[src/rtl/blocpu_stream_loader.sv]
// Byte-stream program loader for blocpu_core: frames, assembles and checksums
// instruction words, holds the core in reset while loading and reports ACK/NAK.
module blocpu_stream_loader #(
    parameter int         INSTR_WIDTH    = 12,
    parameter int         ADDR_WIDTH     = 16,
    parameter int         DEPTH          = 4096,
    parameter int         TIMEOUT_CYCLES = 1000000,
    parameter logic [7:0] SYNC_BYTE      = 8'hA5
) (
    input  logic                   clk,
    input  logic                   reset,
    input  logic [7:0]             rx_data,
    input  logic                   rx_valid,
    input  logic                   tx_busy,
    output logic [7:0]             tx_data,
    output logic                   tx_start,
    input  logic                   run_request,
    output logic                   core_reset,
    output logic                   core_running,
    output logic [INSTR_WIDTH-1:0] instr_data,
    output logic [ADDR_WIDTH-1:0]  instr_addr,
    output logic                   instr_write,
    output logic                   loaded,
    output logic                   error,
    output logic [ADDR_WIDTH-1:0]  words_loaded
);
    localparam int NB = (INSTR_WIDTH + 7) / 8;
    localparam int AW = NB * 8;
    localparam int TW = (TIMEOUT_CYCLES > 1) ? $clog2(TIMEOUT_CYCLES) : 1;
    localparam int CW = ((ADDR_WIDTH > 16) ? ADDR_WIDTH : 16) + 1;
    localparam logic [TW-1:0] TMO_LAST = TW'(TIMEOUT_CYCLES - 1);
    localparam logic [CW-1:0] DEPTH_C  = CW'(DEPTH);
    localparam logic [7:0]    ACK      = 8'h06;
    localparam logic [7:0]    NAK      = 8'h15;

    typedef enum logic [2:0] {
        IDLE, CNT_HI, CNT_LO, DATA, CHECK, STATUS, READY, RUN
    } state_t;

    state_t                 state_q, state_d;
    logic [7:0]             cnt_hi_q, cnt_hi_d;
    logic [15:0]            n_q, n_d;
    logic [AW-1:0]          asm_q, asm_d;
    logic [7:0]             csum_q, csum_d;
    logic [2:0]             byte_idx_q, byte_idx_d;
    logic [TW-1:0]          tmo_q, tmo_d;
    logic [7:0]             status_q, status_d;
    logic [7:0]             tx_data_q, tx_data_d;
    logic                   tx_start_q, tx_start_d;
    logic                   core_reset_q, core_reset_d;
    logic                   core_running_q, core_running_d;
    logic [INSTR_WIDTH-1:0] instr_data_q, instr_data_d;
    logic [ADDR_WIDTH-1:0]  instr_addr_q, instr_addr_d;
    logic                   instr_write_q, instr_write_d;
    logic                   loaded_q, loaded_d;
    logic                   error_q, error_d;
    logic [ADDR_WIDTH-1:0]  words_loaded_q, words_loaded_d;

    logic [AW-1:0] asm_shift;
    logic [15:0]   n_full;
    logic          timed_out;
    logic          sync_seen;
    logic          in_frame;

    always_comb begin
        state_d        = state_q;
        cnt_hi_d       = cnt_hi_q;
        n_d            = n_q;
        asm_d          = asm_q;
        csum_d         = csum_q;
        byte_idx_d     = byte_idx_q;
        tmo_d          = tmo_q;
        status_d       = status_q;
        tx_data_d      = tx_data_q;
        tx_start_d     = 1'b0;
        core_reset_d   = core_reset_q;
        core_running_d = core_running_q;
        instr_data_d   = instr_data_q;
        instr_addr_d   = instr_addr_q;
        instr_write_d  = 1'b0;
        loaded_d       = loaded_q;
        error_d        = error_q;
        words_loaded_d = words_loaded_q;

        asm_shift = (asm_q << 8) | AW'(rx_data);
        n_full    = {cnt_hi_q, rx_data};
        in_frame  = (state_q == CNT_HI) || (state_q == CNT_LO) ||
                    (state_q == DATA)   || (state_q == CHECK);
        sync_seen = rx_valid && (rx_data == SYNC_BYTE) &&
                    ((state_q == IDLE) || (state_q == RUN));

        // Idle-gap watchdog: any received byte restarts the count.
        timed_out = 1'b0;
        if (in_frame) begin
            if (rx_valid) begin
                tmo_d = '0;
            end else if (tmo_q == TMO_LAST) begin
                timed_out = 1'b1;
            end else begin
                tmo_d = tmo_q + TW'(1);
            end
        end

        case (state_q)
            IDLE: begin
                core_reset_d   = 1'b1;
                core_running_d = 1'b0;
            end
            CNT_HI: begin
                if (timed_out) begin
                    status_d = NAK;
                    error_d  = 1'b1;
                    state_d  = STATUS;
                end else if (rx_valid) begin
                    cnt_hi_d = rx_data;
                    state_d  = CNT_LO;
                end
            end
            CNT_LO: begin
                if (timed_out) begin
                    status_d = NAK;
                    error_d  = 1'b1;
                    state_d  = STATUS;
                end else if (rx_valid) begin
                    n_d = n_full;
                    if ((n_full == 16'd0) || (CW'(n_full) > DEPTH_C)) begin
                        status_d = NAK;
                        error_d  = 1'b1;
                        state_d  = STATUS;
                    end else begin
                        state_d = DATA;
                    end
                end
            end
            DATA: begin
                if (timed_out) begin
                    status_d = NAK;
                    error_d  = 1'b1;
                    state_d  = STATUS;
                end else if (rx_valid) begin
                    asm_d  = asm_shift;
                    csum_d = csum_q ^ rx_data;
                    if (byte_idx_q == 3'(NB - 1)) begin
                        byte_idx_d     = '0;
                        instr_write_d  = 1'b1;
                        instr_addr_d   = words_loaded_q;
                        instr_data_d   = asm_shift[INSTR_WIDTH-1:0];
                        words_loaded_d = words_loaded_q + ADDR_WIDTH'(1);
                        if ((CW'(words_loaded_q) + CW'(1)) == CW'(n_q)) begin
                            state_d = CHECK;
                        end
                    end else begin
                        byte_idx_d = byte_idx_q + 3'd1;
                    end
                end
            end
            CHECK: begin
                if (timed_out) begin
                    status_d = NAK;
                    error_d  = 1'b1;
                    state_d  = STATUS;
                end else if (rx_valid) begin
                    state_d = STATUS;
                    if (rx_data == csum_q) begin
                        status_d = ACK;
                        loaded_d = 1'b1;
                    end else begin
                        status_d = NAK;
                        error_d  = 1'b1;
                    end
                end
            end
            STATUS: begin
                if (!tx_busy) begin
                    tx_start_d = 1'b1;
                    tx_data_d  = status_q;
                    state_d    = loaded_q ? READY : IDLE;
                end
            end
            READY: begin
                core_reset_d   = 1'b1;
                core_running_d = 1'b0;
                if (run_request) begin
                    core_reset_d   = 1'b0;
                    core_running_d = 1'b1;
                    state_d        = RUN;
                end
            end
            RUN: begin
                core_reset_d   = 1'b0;
                core_running_d = 1'b1;
            end
            default: state_d = IDLE;
        endcase

        // A new frame may start from idle or as a reload of a running core.
        if (sync_seen) begin
            state_d        = CNT_HI;
            loaded_d       = 1'b0;
            error_d        = 1'b0;
            words_loaded_d = '0;
            csum_d         = '0;
            byte_idx_d     = '0;
            tmo_d          = '0;
            core_reset_d   = 1'b1;
            core_running_d = 1'b0;
        end
    end

    always_ff @(posedge clk) begin
        if (reset) begin
            state_q        <= IDLE;
            cnt_hi_q       <= '0;
            n_q            <= '0;
            asm_q          <= '0;
            csum_q         <= '0;
            byte_idx_q     <= '0;
            tmo_q          <= '0;
            status_q       <= '0;
            tx_data_q      <= '0;
            tx_start_q     <= 1'b0;
            core_reset_q   <= 1'b1;
            core_running_q <= 1'b0;
            instr_data_q   <= '0;
            instr_addr_q   <= '0;
            instr_write_q  <= 1'b0;
            loaded_q       <= 1'b0;
            error_q        <= 1'b0;
            words_loaded_q <= '0;
        end else begin
            state_q        <= state_d;
            cnt_hi_q       <= cnt_hi_d;
            n_q            <= n_d;
            asm_q          <= asm_d;
            csum_q         <= csum_d;
            byte_idx_q     <= byte_idx_d;
            tmo_q          <= tmo_d;
            status_q       <= status_d;
            tx_data_q      <= tx_data_d;
            tx_start_q     <= tx_start_d;
            core_reset_q   <= core_reset_d;
            core_running_q <= core_running_d;
            instr_data_q   <= instr_data_d;
            instr_addr_q   <= instr_addr_d;
            instr_write_q  <= instr_write_d;
            loaded_q       <= loaded_d;
            error_q        <= error_d;
            words_loaded_q <= words_loaded_d;
        end
    end

    assign tx_data      = tx_data_q;
    assign tx_start     = tx_start_q;
    assign core_reset   = core_reset_q;
    assign core_running = core_running_q;
    assign instr_data   = instr_data_q;
    assign instr_addr   = instr_addr_q;
    assign instr_write  = instr_write_q;
    assign loaded       = loaded_q;
    assign error        = error_q;
    assign words_loaded = words_loaded_q;
endmodule

[config.mk]
export PLATFORM = ihp-sg13g2
export DESIGN_NAME = blocpu_stream_loader
export DESIGN_NICKNAME = d
export VERILOG_FILES = /design/src/rtl/blocpu_stream_loader.sv
export SDC_FILE = /design/constraint.sdc
export NUM_CORES = 1
export LEC_CHECK = 0
export BUFFER_PORTS_ARGS = -buffer_cell sg13g2_buf_2
export CORE_MARGIN = 20
export CORE_UTILIZATION = 45
export DETAILED_ROUTE_END_ITERATION = 10
export GPL_ROUTABILITY_DRIVEN = 0
export GPL_TIMING_DRIVEN = 0
export PLACE_DENSITY = 0.65
export SYNTH_ARGS = -nofsm -noshare
export SYNTH_HDL_FRONTEND = slang
export SYNTH_SLANG_ARGS = --single-unit
[constraint.sdc]
create_clock -name clk -period 3.1 [get_ports clk]
set_input_delay 0.31 -clock clk [delete_from_list [all_inputs] [get_ports clk]]
set_output_delay 0.31 -clock clk [all_outputs]
set_load 0.02 [all_outputs]
[ihp-sg13g2_excerpts/config.mk]
# From ihp-sg13g2/config.mk (excerpt)
# A value set with ?= is a default, which the design's own settings replace.
export DONT_USE_CELLS += \
sg13g2_lgcp_1 \
sg13g2_sighold \
sg13g2_slgcp_1 \
sg13g2_dfrbp_2
export MIN_ROUTING_LAYER    ?= Metal2
export MAX_ROUTING_LAYER    ?= Metal5
[ihp-sg13g2_excerpts/tech.lef]
# From ihp-sg13g2/lef/sg13g2_tech.lef (excerpt)
LAYER Metal1
  TYPE ROUTING ;
  DIRECTION HORIZONTAL ;
  PITCH 0.42 ;
  WIDTH 0.16 ;
END Metal1
LAYER Metal2
  TYPE ROUTING ;
  DIRECTION VERTICAL ;
  PITCH 0.48 ;
  WIDTH 0.20 ;
END Metal2
LAYER Metal3
  TYPE ROUTING ;
  DIRECTION HORIZONTAL ;
  PITCH 0.42 ;
  WIDTH 0.20 ;
END Metal3
LAYER Metal4
  TYPE ROUTING ;
  DIRECTION VERTICAL ;
  PITCH 0.48 ;
  WIDTH 0.20 ;
END Metal4
LAYER Metal5
  TYPE ROUTING ;
  DIRECTION HORIZONTAL ;
  PITCH 0.42 ;
  WIDTH 0.20 ;
END Metal5
# From ihp-sg13g2/lef/sg13g2_stdcell.lef (excerpt)
SITE CoreSite
  CLASS CORE ;
  SIZE 0.48 BY 3.78 ;
END CoreSite
[ihp-sg13g2_excerpts/setRC.tcl]
# From ihp-sg13g2/setRC.tcl (excerpt)
# kohm/um and pF/um, for estimates until the routed wires are extracted.
set_layer_rc -layer Metal2 -resistance 2.53519E-03 -capacitance 1.69121E-04
set_layer_rc -layer Metal3 -resistance 1.54329E-03 -capacitance 1.82832E-04
set_layer_rc -layer Metal4 -resistance 6.31424E-04 -capacitance 1.66454E-04
set_layer_rc -layer Metal5 -resistance 6.84051E-04 -capacitance 8.57431E-05
set_wire_rc -signal -resistance 2.07259E-03 -capacitance 1.73072E-04
set_wire_rc -clock -resistance 2.48603E-03 -capacitance 1.44812E-04
[ihp-sg13g2_excerpts/cells.lib]
/* Excerpt of the cell library that the flow read, with its values unchanged. Cells: for some kinds
   of gate, the type with the most instances after synthesis (run 1). It also covers part of the
   worst setup path after synthesis (run 1). Delay tables are given for some arcs of that path, cut
   to the rows and columns near its slews and loads. Where several tables fit an arc's edges, the
   slowest sets its delay; tables that set no delay on this path are left out. Everything else is
   left out. */
/* ihp-sg13g2/lib/sg13g2_stdcell_typ_1p20V_25C.lib */
library (sg13g2_stdcell_typ_1p20V_25C) {
  delay_model : table_lookup;
  capacitive_load_unit (1,pf);
  leakage_power_unit : "1pW";
  time_unit : "1ns";
  voltage_unit : "1V";
  nom_temperature : 25;
  nom_voltage : 1.2;
  operating_conditions (sg13g2_stdcell_typ_1p20V_25C) {
    process : 1;
    temperature : 25;
    voltage : 1.2;
  }
  lu_table_template (TIMING_DELAY_7x7ds1) {
    variable_1 : input_net_transition;
    variable_2 : total_output_net_capacitance;
  }
  cell (sg13g2_a221oi_1) {
    area : 14.5152;
    pin (Y) {
      direction : "output";
      function : "!((A1*A2)+(B1*B2)+C1)";
      timing () {
        related_pin : "B1";
        timing_sense : negative_unate;
        timing_type : combinational;
        when : "(A1 * !A2 * B2 * !C1)";
        cell_fall (TIMING_DELAY_7x7ds1) {
          index_1 ("0.0186, 0.0966");
          index_2 ("0.001, 0.0234, 0.039");
          values ( \
            "0.0456987, 0.140543, 0.204977", \
            "0.0772352, 0.182867, 0.247744" \
          );
        }
      }
    }
    pin (A1) {
      direction : "input";
      capacitance : 0.00296655;
    }
    pin (A2) {
      direction : "input";
      capacitance : 0.00300247;
    }
    pin (B1) {
      direction : "input";
      capacitance : 0.00292453;
    }
    pin (B2) {
      direction : "input";
      capacitance : 0.00302059;
    }
    pin (C1) {
      direction : "input";
      capacitance : 0.0028559;
    }
  }
  cell (sg13g2_buf_8) {
    area : 23.5872;
    pin (X) {
      direction : "output";
      function : "A";
      timing () {
        related_pin : "A";
        timing_sense : positive_unate;
        timing_type : combinational;
        cell_rise (TIMING_DELAY_7x7ds1) {
          index_1 ("0.0186, 0.0966, 0.174");
          index_2 ("0.001, 0.1872");
          values ( \
            "0.0558704, 0.128711", \
            "0.0936785, 0.167695", \
            "0.118276, 0.194256" \
          );
        }
      }
    }
    pin (A) {
      direction : "input";
      capacitance : 0.00856578;
    }
  }
  cell (sg13g2_dfrbpq_1) {
    area : 48.9888;
    cell_leakage_power : 510.516;
    pin (Q) {
      direction : "output";
      function : "IQ";
    }
    pin (CLK) {
      direction : "input";
      capacitance : 0.00276968;
    }
    pin (D) {
      direction : "input";
      capacitance : 0.00141962;
    }
    pin (RESET_B) {
      direction : "input";
      capacitance : 0.00508666;
    }
    ff (IQ,IQN) {
      clear : "RESET_B'";
      clocked_on : "CLK";
      next_state : "D";
    }
  }
  cell (sg13g2_mux2_1) {
    area : 18.144;
    pin (X) {
      direction : "output";
      function : "(!S*A0)+(S*A1)";
      timing () {
        related_pin : "S";
        timing_sense : negative_unate;
        timing_type : combinational;
        when : "(A0 * !A1)";
        cell_fall (TIMING_DELAY_7x7ds1) {
          index_1 ("0.0966, 0.174");
          index_2 ("0.001, 0.0234, 0.039");
          values ( \
            "0.171992, 0.237997, 0.274246", \
            "0.193266, 0.259153, 0.295551" \
          );
        }
      }
    }
    pin (A0) {
      direction : "input";
      capacitance : 0.00278055;
    }
    pin (A1) {
      direction : "input";
      capacitance : 0.00288461;
    }
    pin (S) {
      direction : "input";
      capacitance : 0.00505031;
    }
  }
  cell (sg13g2_nand2_1) {
    area : 7.2576;
    cell_leakage_power : 81.2456;
    pin (Y) {
      direction : "output";
      function : "!(A*B)";
    }
    pin (A) {
      direction : "input";
      capacitance : 0.00288593;
    }
    pin (B) {
      direction : "input";
      capacitance : 0.00297812;
    }
  }
  cell (sg13g2_nand3b_1) {
    area : 12.7008;
    pin (Y) {
      direction : "output";
      function : "!(!A_N*B*C)";
      timing () {
        related_pin : "C";
        timing_sense : negative_unate;
        timing_type : combinational;
        cell_fall (TIMING_DELAY_7x7ds1) {
          index_1 ("0.0186, 0.0966");
          index_2 ("0.001, 0.0234");
          values ( \
            "0.0602347, 0.196311", \
            "0.0852217, 0.226951" \
          );
        }
      }
    }
    pin (A_N) {
      direction : "input";
      capacitance : 0.00222256;
    }
    pin (B) {
      direction : "input";
      capacitance : 0.00297309;
    }
    pin (C) {
      direction : "input";
      capacitance : 0.00298984;
    }
  }
  cell (sg13g2_nor2_1) {
    area : 7.2576;
    cell_leakage_power : 82.9235;
    pin (Y) {
      direction : "output";
      function : "!(A+B)";
    }
    pin (A) {
      direction : "input";
      capacitance : 0.00304068;
    }
    pin (B) {
      direction : "input";
      capacitance : 0.00291906;
    }
  }
  cell (sg13g2_nor4_2) {
    area : 21.7728;
    pin (Y) {
      direction : "output";
      function : "!(A+B+C+D)";
      timing () {
        related_pin : "A";
        timing_sense : negative_unate;
        timing_type : combinational;
        cell_rise (TIMING_DELAY_7x7ds1) {
          index_1 ("0.0186, 0.0966, 0.174");
          index_2 ("0.001, 0.0468, 0.078");
          values ( \
            "0.111204, 0.386114, 0.570494", \
            "0.13666, 0.41212, 0.597162", \
            "0.153314, 0.431654, 0.616906" \
          );
        }
      }
    }
    pin (A) {
      direction : "input";
      capacitance : 0.00575888;
    }
    pin (B) {
      direction : "input";
      capacitance : 0.00571716;
    }
    pin (C) {
      direction : "input";
      capacitance : 0.00567206;
    }
    pin (D) {
      direction : "input";
      capacitance : 0.00553397;
    }
  }
  cell (sg13g2_xor2_1) {
    area : 14.5152;
    pin (X) {
      direction : "output";
      function : "(A^B)";
      timing () {
        related_pin : "B";
        timing_sense : positive_unate;
        timing_type : combinational;
        when : "!A";
        cell_rise (TIMING_DELAY_7x7ds1) {
          index_1 ("0.0966, 0.174");
          index_2 ("0.001, 0.0234");
          values ( \
            "0.106176, 0.236836", \
            "0.127468, 0.258204" \
          );
        }
      }
    }
    pin (A) {
      direction : "input";
      capacitance : 0.00574527;
    }
    pin (B) {
      direction : "input";
      capacitance : 0.00513561;
    }
  }
}
## Cells and area after synthesis (run 1), for the excerpt's cell types

Cells by type:

| cell | count | area (µm²) |
|---|---|---|
| nand2_1 | 131 | 950.7 |
| dfrbpq_1 | 118 | 5780.7 |
| nor2_1 | 69 | 500.8 |
| xor2_1 | 37 | 537.1 |
| mux2_1 | 13 | 235.9 |
| buf_8 | 7 | 165.1 |
| a221oi_1 | 7 | 101.6 |
| nand3b_1 | 7 | 88.9 |
| nor4_2 | 2 | 43.5 |
| types not in the excerpt (26) | 333 | 3220.4 |
| total | 724 | 11624.7 |

## Cell delays on the worst setup path before layout (run 1)

OpenSTA, ideal clock, no wires.

| launch | value |
|---|---|
| path type | flip-flop to flip-flop |
| launch clock arrival | 0.0000 ns |

Arcs:

| cell | timing arc | edge in and out | input slew (ns) | load (pF) | arc delay (ns) | arrival at the output (ns) |
|---|---|---|---|---|---|---|
| dfrbpq_1 | CLK->Q | rise->rise | 0.0000 | 0.0287 | 0.2272 | 0.2272 |
| buf_8 | A->X | rise->rise | 0.1244 | 0.0222 | 0.1110 | 0.3382 |
| nand4_1 | D->Y | rise->fall | 0.0295 | 0.0111 | 0.1669 | 0.5051 |
| nor4_2 | A->Y | fall->rise | 0.1623 | 0.0111 | 0.2120 | 0.7171 |
| xor2_1 | B->X | rise->rise | 0.1588 | 0.0029 | 0.1345 | 0.8516 |
| a221oi_1 | B1->Y | rise->fall | 0.0577 | 0.0058 | 0.0831 | 0.9346 |
| nor4_2 | A->Y | fall->rise | 0.1044 | 0.0031 | 0.1510 | 1.0857 |
| nand3b_1 | C->Y | rise->fall | 0.0961 | 0.0092 | 0.1368 | 1.2225 |
| a221oi_1 | A2->Y | fall->rise | 0.1053 | 0.0051 | 0.1880 | 1.4105 |
| mux2_1 | S->X | rise->fall | 0.1344 | 0.0014 | 0.1836 | 1.5942 |

| end of the path | value |
|---|---|
| data arrival time | 1.5942 ns |
| required time | 2.9778 ns |
| path slack | 1.3837 ns |

==> results of run 1 <==
-- sequential cells by signal, indices dropped and copies added (netlist names) --
name and flops:
tmo_q 20, instr_addr 16, n_q 16, words_loaded 16
instr_data 12, cnt_hi_q 8, csum_q 8, asm_q 4
byte_idx_q 3, state_q 3, status_q 3, tx_data 3
core_reset 1, core_running 1, error 1, instr_write 1
loaded 1, tx_start 1
-- critical path: stages (launching register included) --
cell	delay (ns)
dfrbpq_1	0.19
buf_8	0.09
nand4_1	0.26
nor4_2	0.29
xor2_1	0.16
a221oi_1	0.11
nor4_2	0.16
nand3b_1	0.25
a221oi_1	0.24
mux2_1	0.20
-- power by group through the flow --
stage / sequential (mW) / combinational (mW) / clock (mW)
5_1_grt: 2.06 / 0.0759 / 2.25
3_5_place_dp: 2.08 / 0.0645 / 0
3_3_place_gp: 2.08 / 0.0590 / 0
4_1_cts: 2.06 / 0.0647 / 2.16
2_1_floorplan: 2.08 / 0.0428 / 0
6_report: 2.06 / 0.0661 / 2.14
-- final timing paths --
kind	start	end	slack, ns	depth (start not counted)
worst max register to register	words_loaded[10]$_SDFFE_PP0P_	state_q[0]$_SDFFE_PP0P_	1.02	9
worst max-delay path	words_loaded[10]$_SDFFE_PP0P_	state_q[0]$_SDFFE_PP0P_	1.02	9
worst min register to register	tmo_q[5]$_SDFFE_PP0P_	tmo_q[5]$_SDFFE_PP0P_	0.29	2
worst min-delay path	rx_data[3]	instr_data[3]$_SDFFE_PP0P_	0.21	3
-- cell families (layout without fill, tap and decap cells) --
| kind of cell | count (synthesis) | count (layout) | share of synthesized area |
|---|---|---|---|
| flops | 118 | 118 | 0.4973 |
| other cells | 2 | 122 | 0.001249 |
| simple gates | 328 | 328 | 0.2405 |
| mux | 13 | 13 | 0.02029 |
| buf+inv | 91 | 233 | 0.06977 |
| xor+xnor | 65 | 65 | 0.08116 |
| compound gates | 107 | 107 | 0.08973 |
-- stage by stage --
stage            util  instances  setup slack (ns)  total power [mW]
5_1_grt        0.5940        986            0.8579             4.391
6_report       0.5940        986             1.018             4.266
4_1_cts        0.5940        986             1.017             4.288
2_1_floorplan       -        844             1.384             2.121
3_5_place_dp   0.5313        927            0.8056             2.142
3_3_place_gp   0.5234        900             1.047             2.137
-- cell usage in the layout (no fill, tap or decap), drive strengths merged, types with 17 or more instances in the layout --
master,synthesis,layout
nand3,18,18
xnor2,28,28
buf,72,204
nand2,131,131
tiehi,1,118
nor4,17,17
xor2,37,37
dfrbpq,118,118
o21ai,23,23
nor2,70,70
a21oi,65,65
inv,19,29
-- routing by layer --
layer / up-vias / GRT usage
Metal2: 2290 / 0.1890
Metal4: 0 / 0.002889
Metal5: - / 0
Metal3: 76 / 0.1238
Metal1: 2889 / -
-- layout make-up --
type | instances | share of cell area
tie cells | 122 | 0.06000
flip-flops and latches | 118 | 0.3917
repair buffers | 83 | 0.04770
plain buffers | 72 | 0.04795
inverters | 19 | 0.007008
clock buffers | 49 | 0.1019
clock inverters | 10 | 0.003688
multi-input cells | 513 | 0.3401
==> impl_metrics.env, run 1 <==
export IMPL_run_status="finished, violations left"
export IMPL_violations="fanout limit"
export IMPL_ir_drop_uv=8829
export IMPL_synth_seq_area_share=0.4973
export IMPL_dieArea_um2=40290
export IMPL_fmax_ghz=0.4803
export IMPL_cts_tree="done"
export IMPL_wl_metal4_um=528
export IMPL_finalSetupViolCount=0
export IMPL_rsz0062_at_grt="false"
export IMPL_p_int_mw=3.611
export IMPL_cts_setup_buffers=0
export IMPL_n_tap_cell=0
export IMPL_nets=991
export IMPL_clock_root_buffer="buf_8"
export IMPL_wirelength_metal2_mm=12.01
export IMPL_clock_sinks=118
export IMPL_cts_buffer_depth=3
export IMPL_startpoint_type="flip-flop"
export IMPL_ys_seq_elements=118
export IMPL_synthToLayoutAreaGrowth_pct=26.95
export IMPL_grt_pass1_wl_mm=35.10
export IMPL_highest_layer="Metal4"
export IMPL_power_switching_mw=0.6536
export IMPL_slew_viol_final=0
export IMPL_tightest_slew_ns=0.4986
export IMPL_p_per_area_nw_per_um2=289.0
export IMPL_postSynthAreaPerCell_um2=16.06
export IMPL_worstPathArrival_ns=2.33
export IMPL_required_ns=3.35
export IMPL_yosys_warnings=1
export IMPL_crit_type="reg2reg"
export IMPL_path_max_fanout=7
export IMPL_setup_tns_ns=0
export IMPL_place_area_um2=13200
export IMPL_cap_violations=0
export IMPL_die_y_um=200.7
export IMPL_multi_input_area_um2=5019
export IMPL_ys_types=35
export IMPL_route_detailed_wl_per_inst_um=22.70
export IMPL_num_vias=5255
export IMPL_ios=71
export IMPL_relSlewSlack=0.8012
export IMPL_endpoint_kind="flip-flop"
export IMPL_drive_gt1_frac=0.1318
export IMPL_synthTopCellsByCount="nand2_1 (131), dfrbpq_1 (118), nor2_1 (69)"
export IMPL_syn_inst=724
export IMPL_synth_top_cell_by_area="dfrbpq_1"
export IMPL_synthesis_area_um2=11620
export IMPL_core_um2=24850
export IMPL_p_sw_frac=0.1532
export IMPL_hold_path_class="in2reg"
export IMPL_fin_area_um2=14760
export IMPL_antennaDiodeCount=0
export IMPL_whs_ns=0.2145
export IMPL_cts_hold_buffers=0
export IMPL_fin_skew_ns=0.006616
export IMPL_numCtsBuffers=49
export IMPL_hpwl_mm=17.18
export IMPL_antenna_found_initial=0
export IMPL_wl_mm=22.38
export IMPL_h_tree_depth=5
export IMPL_clk_latency_ns=0.37
export IMPL_synth_ff_type="dfrbpq_1"
export IMPL_finalHoldViolCount=0
export IMPL_share_seq_of_total_power=0.483
export IMPL_regArea_um2=5781
export IMPL_portBuffers=56
export IMPL_gr_total_overflow=0
export IMPL_rows=41
export IMPL_grt_use_total=0.07711
export IMPL_post_cts_resized=0
export IMPL_die_w_um=200.7
export IMPL_synth_area_top_cells="dfrbpq_1 (50%), nand2_1 (8.2%), a21oi_1 (5.1%)"
export IMPL_fin_crit_sh=0.6717
export IMPL_clockPowerShare=0.501
export IMPL_drv_fanout=1
export IMPL_drt_vias_per_instance=5.330
export IMPL_synth_most_common_cell="nand2_1"
export IMPL_path_clk_slew_ns=0.02
export IMPL_leakage_nw=706.3
export IMPL_min_period_ns=2.082
export IMPL_initialDrtViolationCount=220
export IMPL_drcViolationCount=0
export IMPL_grt_pass1_vias=5430
export IMPL_grt_start_max_net_pins=17
export IMPL_start_util=0.4679
export IMPL_drtAntennaViolNets=0
export IMPL_combPwrFrac=0.016
export IMPL_dr_wl_metal3_mm=9.844
export IMPL_drtPass1Iterations=4
export IMPL_post_synth_top_area_fraction=0.4973
export IMPL_nFillCells=1373
Power figures use the tool's default switching activity.
==> run 2, diff against run 1 <==
--- a/config.mk
+++ b/config.mk
@@ -5,6 +5,7 @@
 export SDC_FILE = /design/constraint.sdc
 export NUM_CORES = 1
 export LEC_CHECK = 0
+export ABC_AREA = 1
 export BUFFER_PORTS_ARGS = -buffer_cell sg13g2_buf_2
 export CORE_MARGIN = 20
 export CORE_UTILIZATION = 45
==> constraint.sdc (replaced) <==
create_clock -name clk -period 2.1 [get_ports clk]
set_input_delay 0.21 -clock clk [delete_from_list [all_inputs] [get_ports clk]]
set_output_delay 0.21 -clock clk [all_outputs]
set_load 0.02 [all_outputs]
==> impl_metrics.env, run 2 <==
export IMPL_dr_wl_metal3_mm=9.916
export IMPL_gr_total_overflow=0
export IMPL_synth_seq_area_share=0.5284
export IMPL_die_y_um=195.9
export IMPL_drt_vias_per_instance=5.363
export IMPL_required_ns=2.34
export IMPL_ios=71
export IMPL_violations="fanout limit"
export IMPL_crit_buf_inv=3
export IMPL_startpoint_type="flip-flop"
export IMPL_grt_use_total=0.08223
export IMPL_r2r_end="state_q[1]$_SDFFE_PP0P_"
export IMPL_synth_top_cell_by_area="dfrbpq_1"
export IMPL_ys_seq_elements=118
export IMPL_min_period_ns=2.005
export IMPL_place_area_um2=12520
export IMPL_fin_area_um2=14470
export IMPL_synth_most_common_cell="dfrbpq_1"
export IMPL_drtAntennaViolNets=0
export IMPL_cts_buffer_depth=3
export IMPL_clock_sinks=118
export IMPL_fin_crit_sh=0.9546
export IMPL_largest_reg_flops=20
export IMPL_ir_drop_uv=6387
export IMPL_antenna_found_initial=0
export IMPL_dieArea_um2=38390
export IMPL_fmax_ghz=0.4989
export IMPL_grt_pass1_wl_mm=36.23
export IMPL_synth_ff_type="dfrbpq_1"
export IMPL_p_per_area_nw_per_um2=501.3
export IMPL_core_um2=23510
export IMPL_drv_fanout=1
export IMPL_crit_chain="inv_4, nor3_2, nand4_1, nor3_2, nand3_1, buf_4, buf_1, xnor2_1, xnor2_1, nand3_1, nor2b_2, nand3_1, nand2_2, nand2_2, nand2_2, nand2_2, nor2b_2"
export IMPL_postSynthAreaPerCell_um2=15.26
export IMPL_leakage_nw=654.1
export IMPL_r2r_slack_ns=0.1
export IMPL_syn_inst=717
export IMPL_synth_area_top_cells="dfrbpq_1 (53%), a21oi_1 (7.9%), o21ai_1 (6.1%)"
export IMPL_critical_path_depth=17
export IMPL_finalHoldViolCount=0
export IMPL_wirelength_metal2_mm=12.18
export IMPL_crit_path_top_delay_cell="dfrbpq_2"
export IMPL_layout_common_cells="tiehi (118), dfrbpq_1 (114), inv_1 (96)"
export IMPL_synthesis_area_um2=10940
export IMPL_route_detailed_wl_per_inst_um=22.89
export IMPL_n_tap_cell=0
export IMPL_finalSetupViolCount=0
export IMPL_synthToLayoutAreaGrowth_pct=32.22
export IMPL_critical_path_max_stage_delay_ns=0.21
export IMPL_path_max_fanout=5
export IMPL_crit_type="reg2reg"
export IMPL_num_vias=5449
export IMPL_h_tree_depth=5
export IMPL_rsz0062_at_grt="true"
export IMPL_cts_tree="done"
export IMPL_slew_viol_final=0
export IMPL_drtPass1Iterations=4
export IMPL_grt_start_max_net_pins=17
export IMPL_start_util=0.4653
export IMPL_r2r_cells=17
export IMPL_numCtsBuffers=49
export IMPL_cpMostUsedCell="nand2_2"
export IMPL_drive_gt1_frac=0.1772
export IMPL_critPathLaunch="words_loaded[3]$_SDFFE_PP0P_"
export IMPL_relSlewSlack=0.8918
export IMPL_highest_layer="Metal5"
export IMPL_tightest_slew_ns=0.2713
export IMPL_clock_root_buffer="buf_8"
export IMPL_worstPathArrival_ns=2.25
export IMPL_path_clk_slew_ns=0.02
export IMPL_whs_ns=0.1134
export IMPL_hold_path_class="in2reg"
export IMPL_fin_skew_ns=0.008725
export IMPL_wl_metal4_mm=1.104
export IMPL_post_synth_top_area_fraction=0.5284
export IMPL_antennaDiodeCount=0
export IMPL_hpwl_mm=17.56
export IMPL_ys_types=33
export IMPL_r2r_start="words_loaded[3]$_SDFFE_PP0P_"
export IMPL_cp_top_family="simple AND/OR/NAND/NOR gates"
export IMPL_clk_latency_ns=0.37
export IMPL_final_common_cell="tiehi"
export IMPL_nets=1021
export IMPL_regMostFlops="tmo_q"
export IMPL_endpoint_kind="flip-flop"
export IMPL_rows=40
export IMPL_die_w_um=195.9
export IMPL_drcViolationCount=0
export IMPL_initialDrtViolationCount=313
export IMPL_yosys_warnings=1
export IMPL_wl_mm=23.26
export IMPL_run_status="finished, violations left"
export IMPL_grt_pass1_vias=5499
export IMPL_critPathCapture="state_q[1]$_SDFFE_PP0P_"
export IMPL_portBuffers=57
export IMPL_synthTopCellsByCount="dfrbpq_1 (118), a21oi_1 (95), inv_1 (94)"
export IMPL_cap_violations=0
==> run 2: per-stage QoR <==
step	setup slack [ns]	std cells	power, mW	TNS (ns)	utilization
6_report	0.09539	1016	7.252	0	0.6152
5_1_grt	-0.1213	1016	7.520	-0.3215	0.6152
4_1_cts	0.005221	996	7.242	0	0.6049
3_5_place_dp	-0.2254	921	4.049	-1.273	0.5326
3_3_place_gp	-0.1350	894	4.000	-0.3741	0.5243
2_1_floorplan	0.1622	837	3.857	0	-
==> run 2: power breakdown <==
group | total, mW | switching (mW) | internal, mW
clock network | 3.16 | 0.888 | 2.27
registers | 3.32 | 0.0588 | 3.27
logic | 0.772 | 0.471 | 0.301
total | 7.25 | 1.42 | 5.83
==> run 2: kinds of logic after synthesis <==
family / count (synthesis) / synth area share
and+or+nand+nor: 255 / 0.2008
buffers and inverters: 138 / 0.08391
other: 2 / 0.001327
xor gates and xnor gates: 27 / 0.03582
AOI/OAI and AO/OA: 177 / 0.1497
DFF: 118 / 0.5284
==> run 2: layout make-up <==
type,instances,area [um2]
Buffer,43,362.9
Clock buffer,49,1504
Clock inverter,10,54.43
Fill cell,1239,9048
Inverter,94,533.4
Multi-Input combinational cell,459,4295
Sequential cell,118,5788
Tie cell,122,885.4
Timing Repair Buffer,121,1043
==> run 2: worst min-delay path, delay by kind of cell <==
kind / cells / cell delay, ns
AOI/OAI and AO/OA: 1 / 0.09
buffers and inverters: 1 / 0.10
and+or+nand+nor: 1 / 0.04
==> run 2: what timing repair did <==
item	4_1_cts	5_1_grt
endpoints found under the setup margin	17	45
setup buffers	15	20
hold endpoints to repair	2	0
pin swaps	8	13
hold buffers	2	0
resized for setup	14	28
==> run 2: worst min path at each step <==
stage                     slack (ns)  depth (start not counted)                  startpoint                         end
after detailed placement        0.28                          2  instr_data[2]$_SDFFE_PP0P_  instr_data[2]$_SDFFE_PP0P_
after global routing            0.12                          3                  rx_data[4]         n_q[4]$_SDFFE_PP0P_
after global placement          0.28                          2  instr_addr[9]$_SDFFE_PP0P_  instr_addr[9]$_SDFFE_PP0P_
after floorplan                 0.27                          2    status_q[0]$_SDFFE_PP0P_     tx_data[0]$_SDFFE_PP0P_
after CTS                       0.10                          3                    rx_valid         loaded$_SDFFE_PP0P_
final                           0.11                          3                    rx_valid         loaded$_SDFFE_PP0P_
==> run 2: layer usage <==
| layer | track usage | up-vias |
|---|---|---|
| Metal1 | - | 2912 |
| Metal2 | 0.2106 | 2391 |
| Metal3 | 0.1268 | 140 |
| Metal4 | 0.001266 | 6 |
| Metal5 | 0 | - |
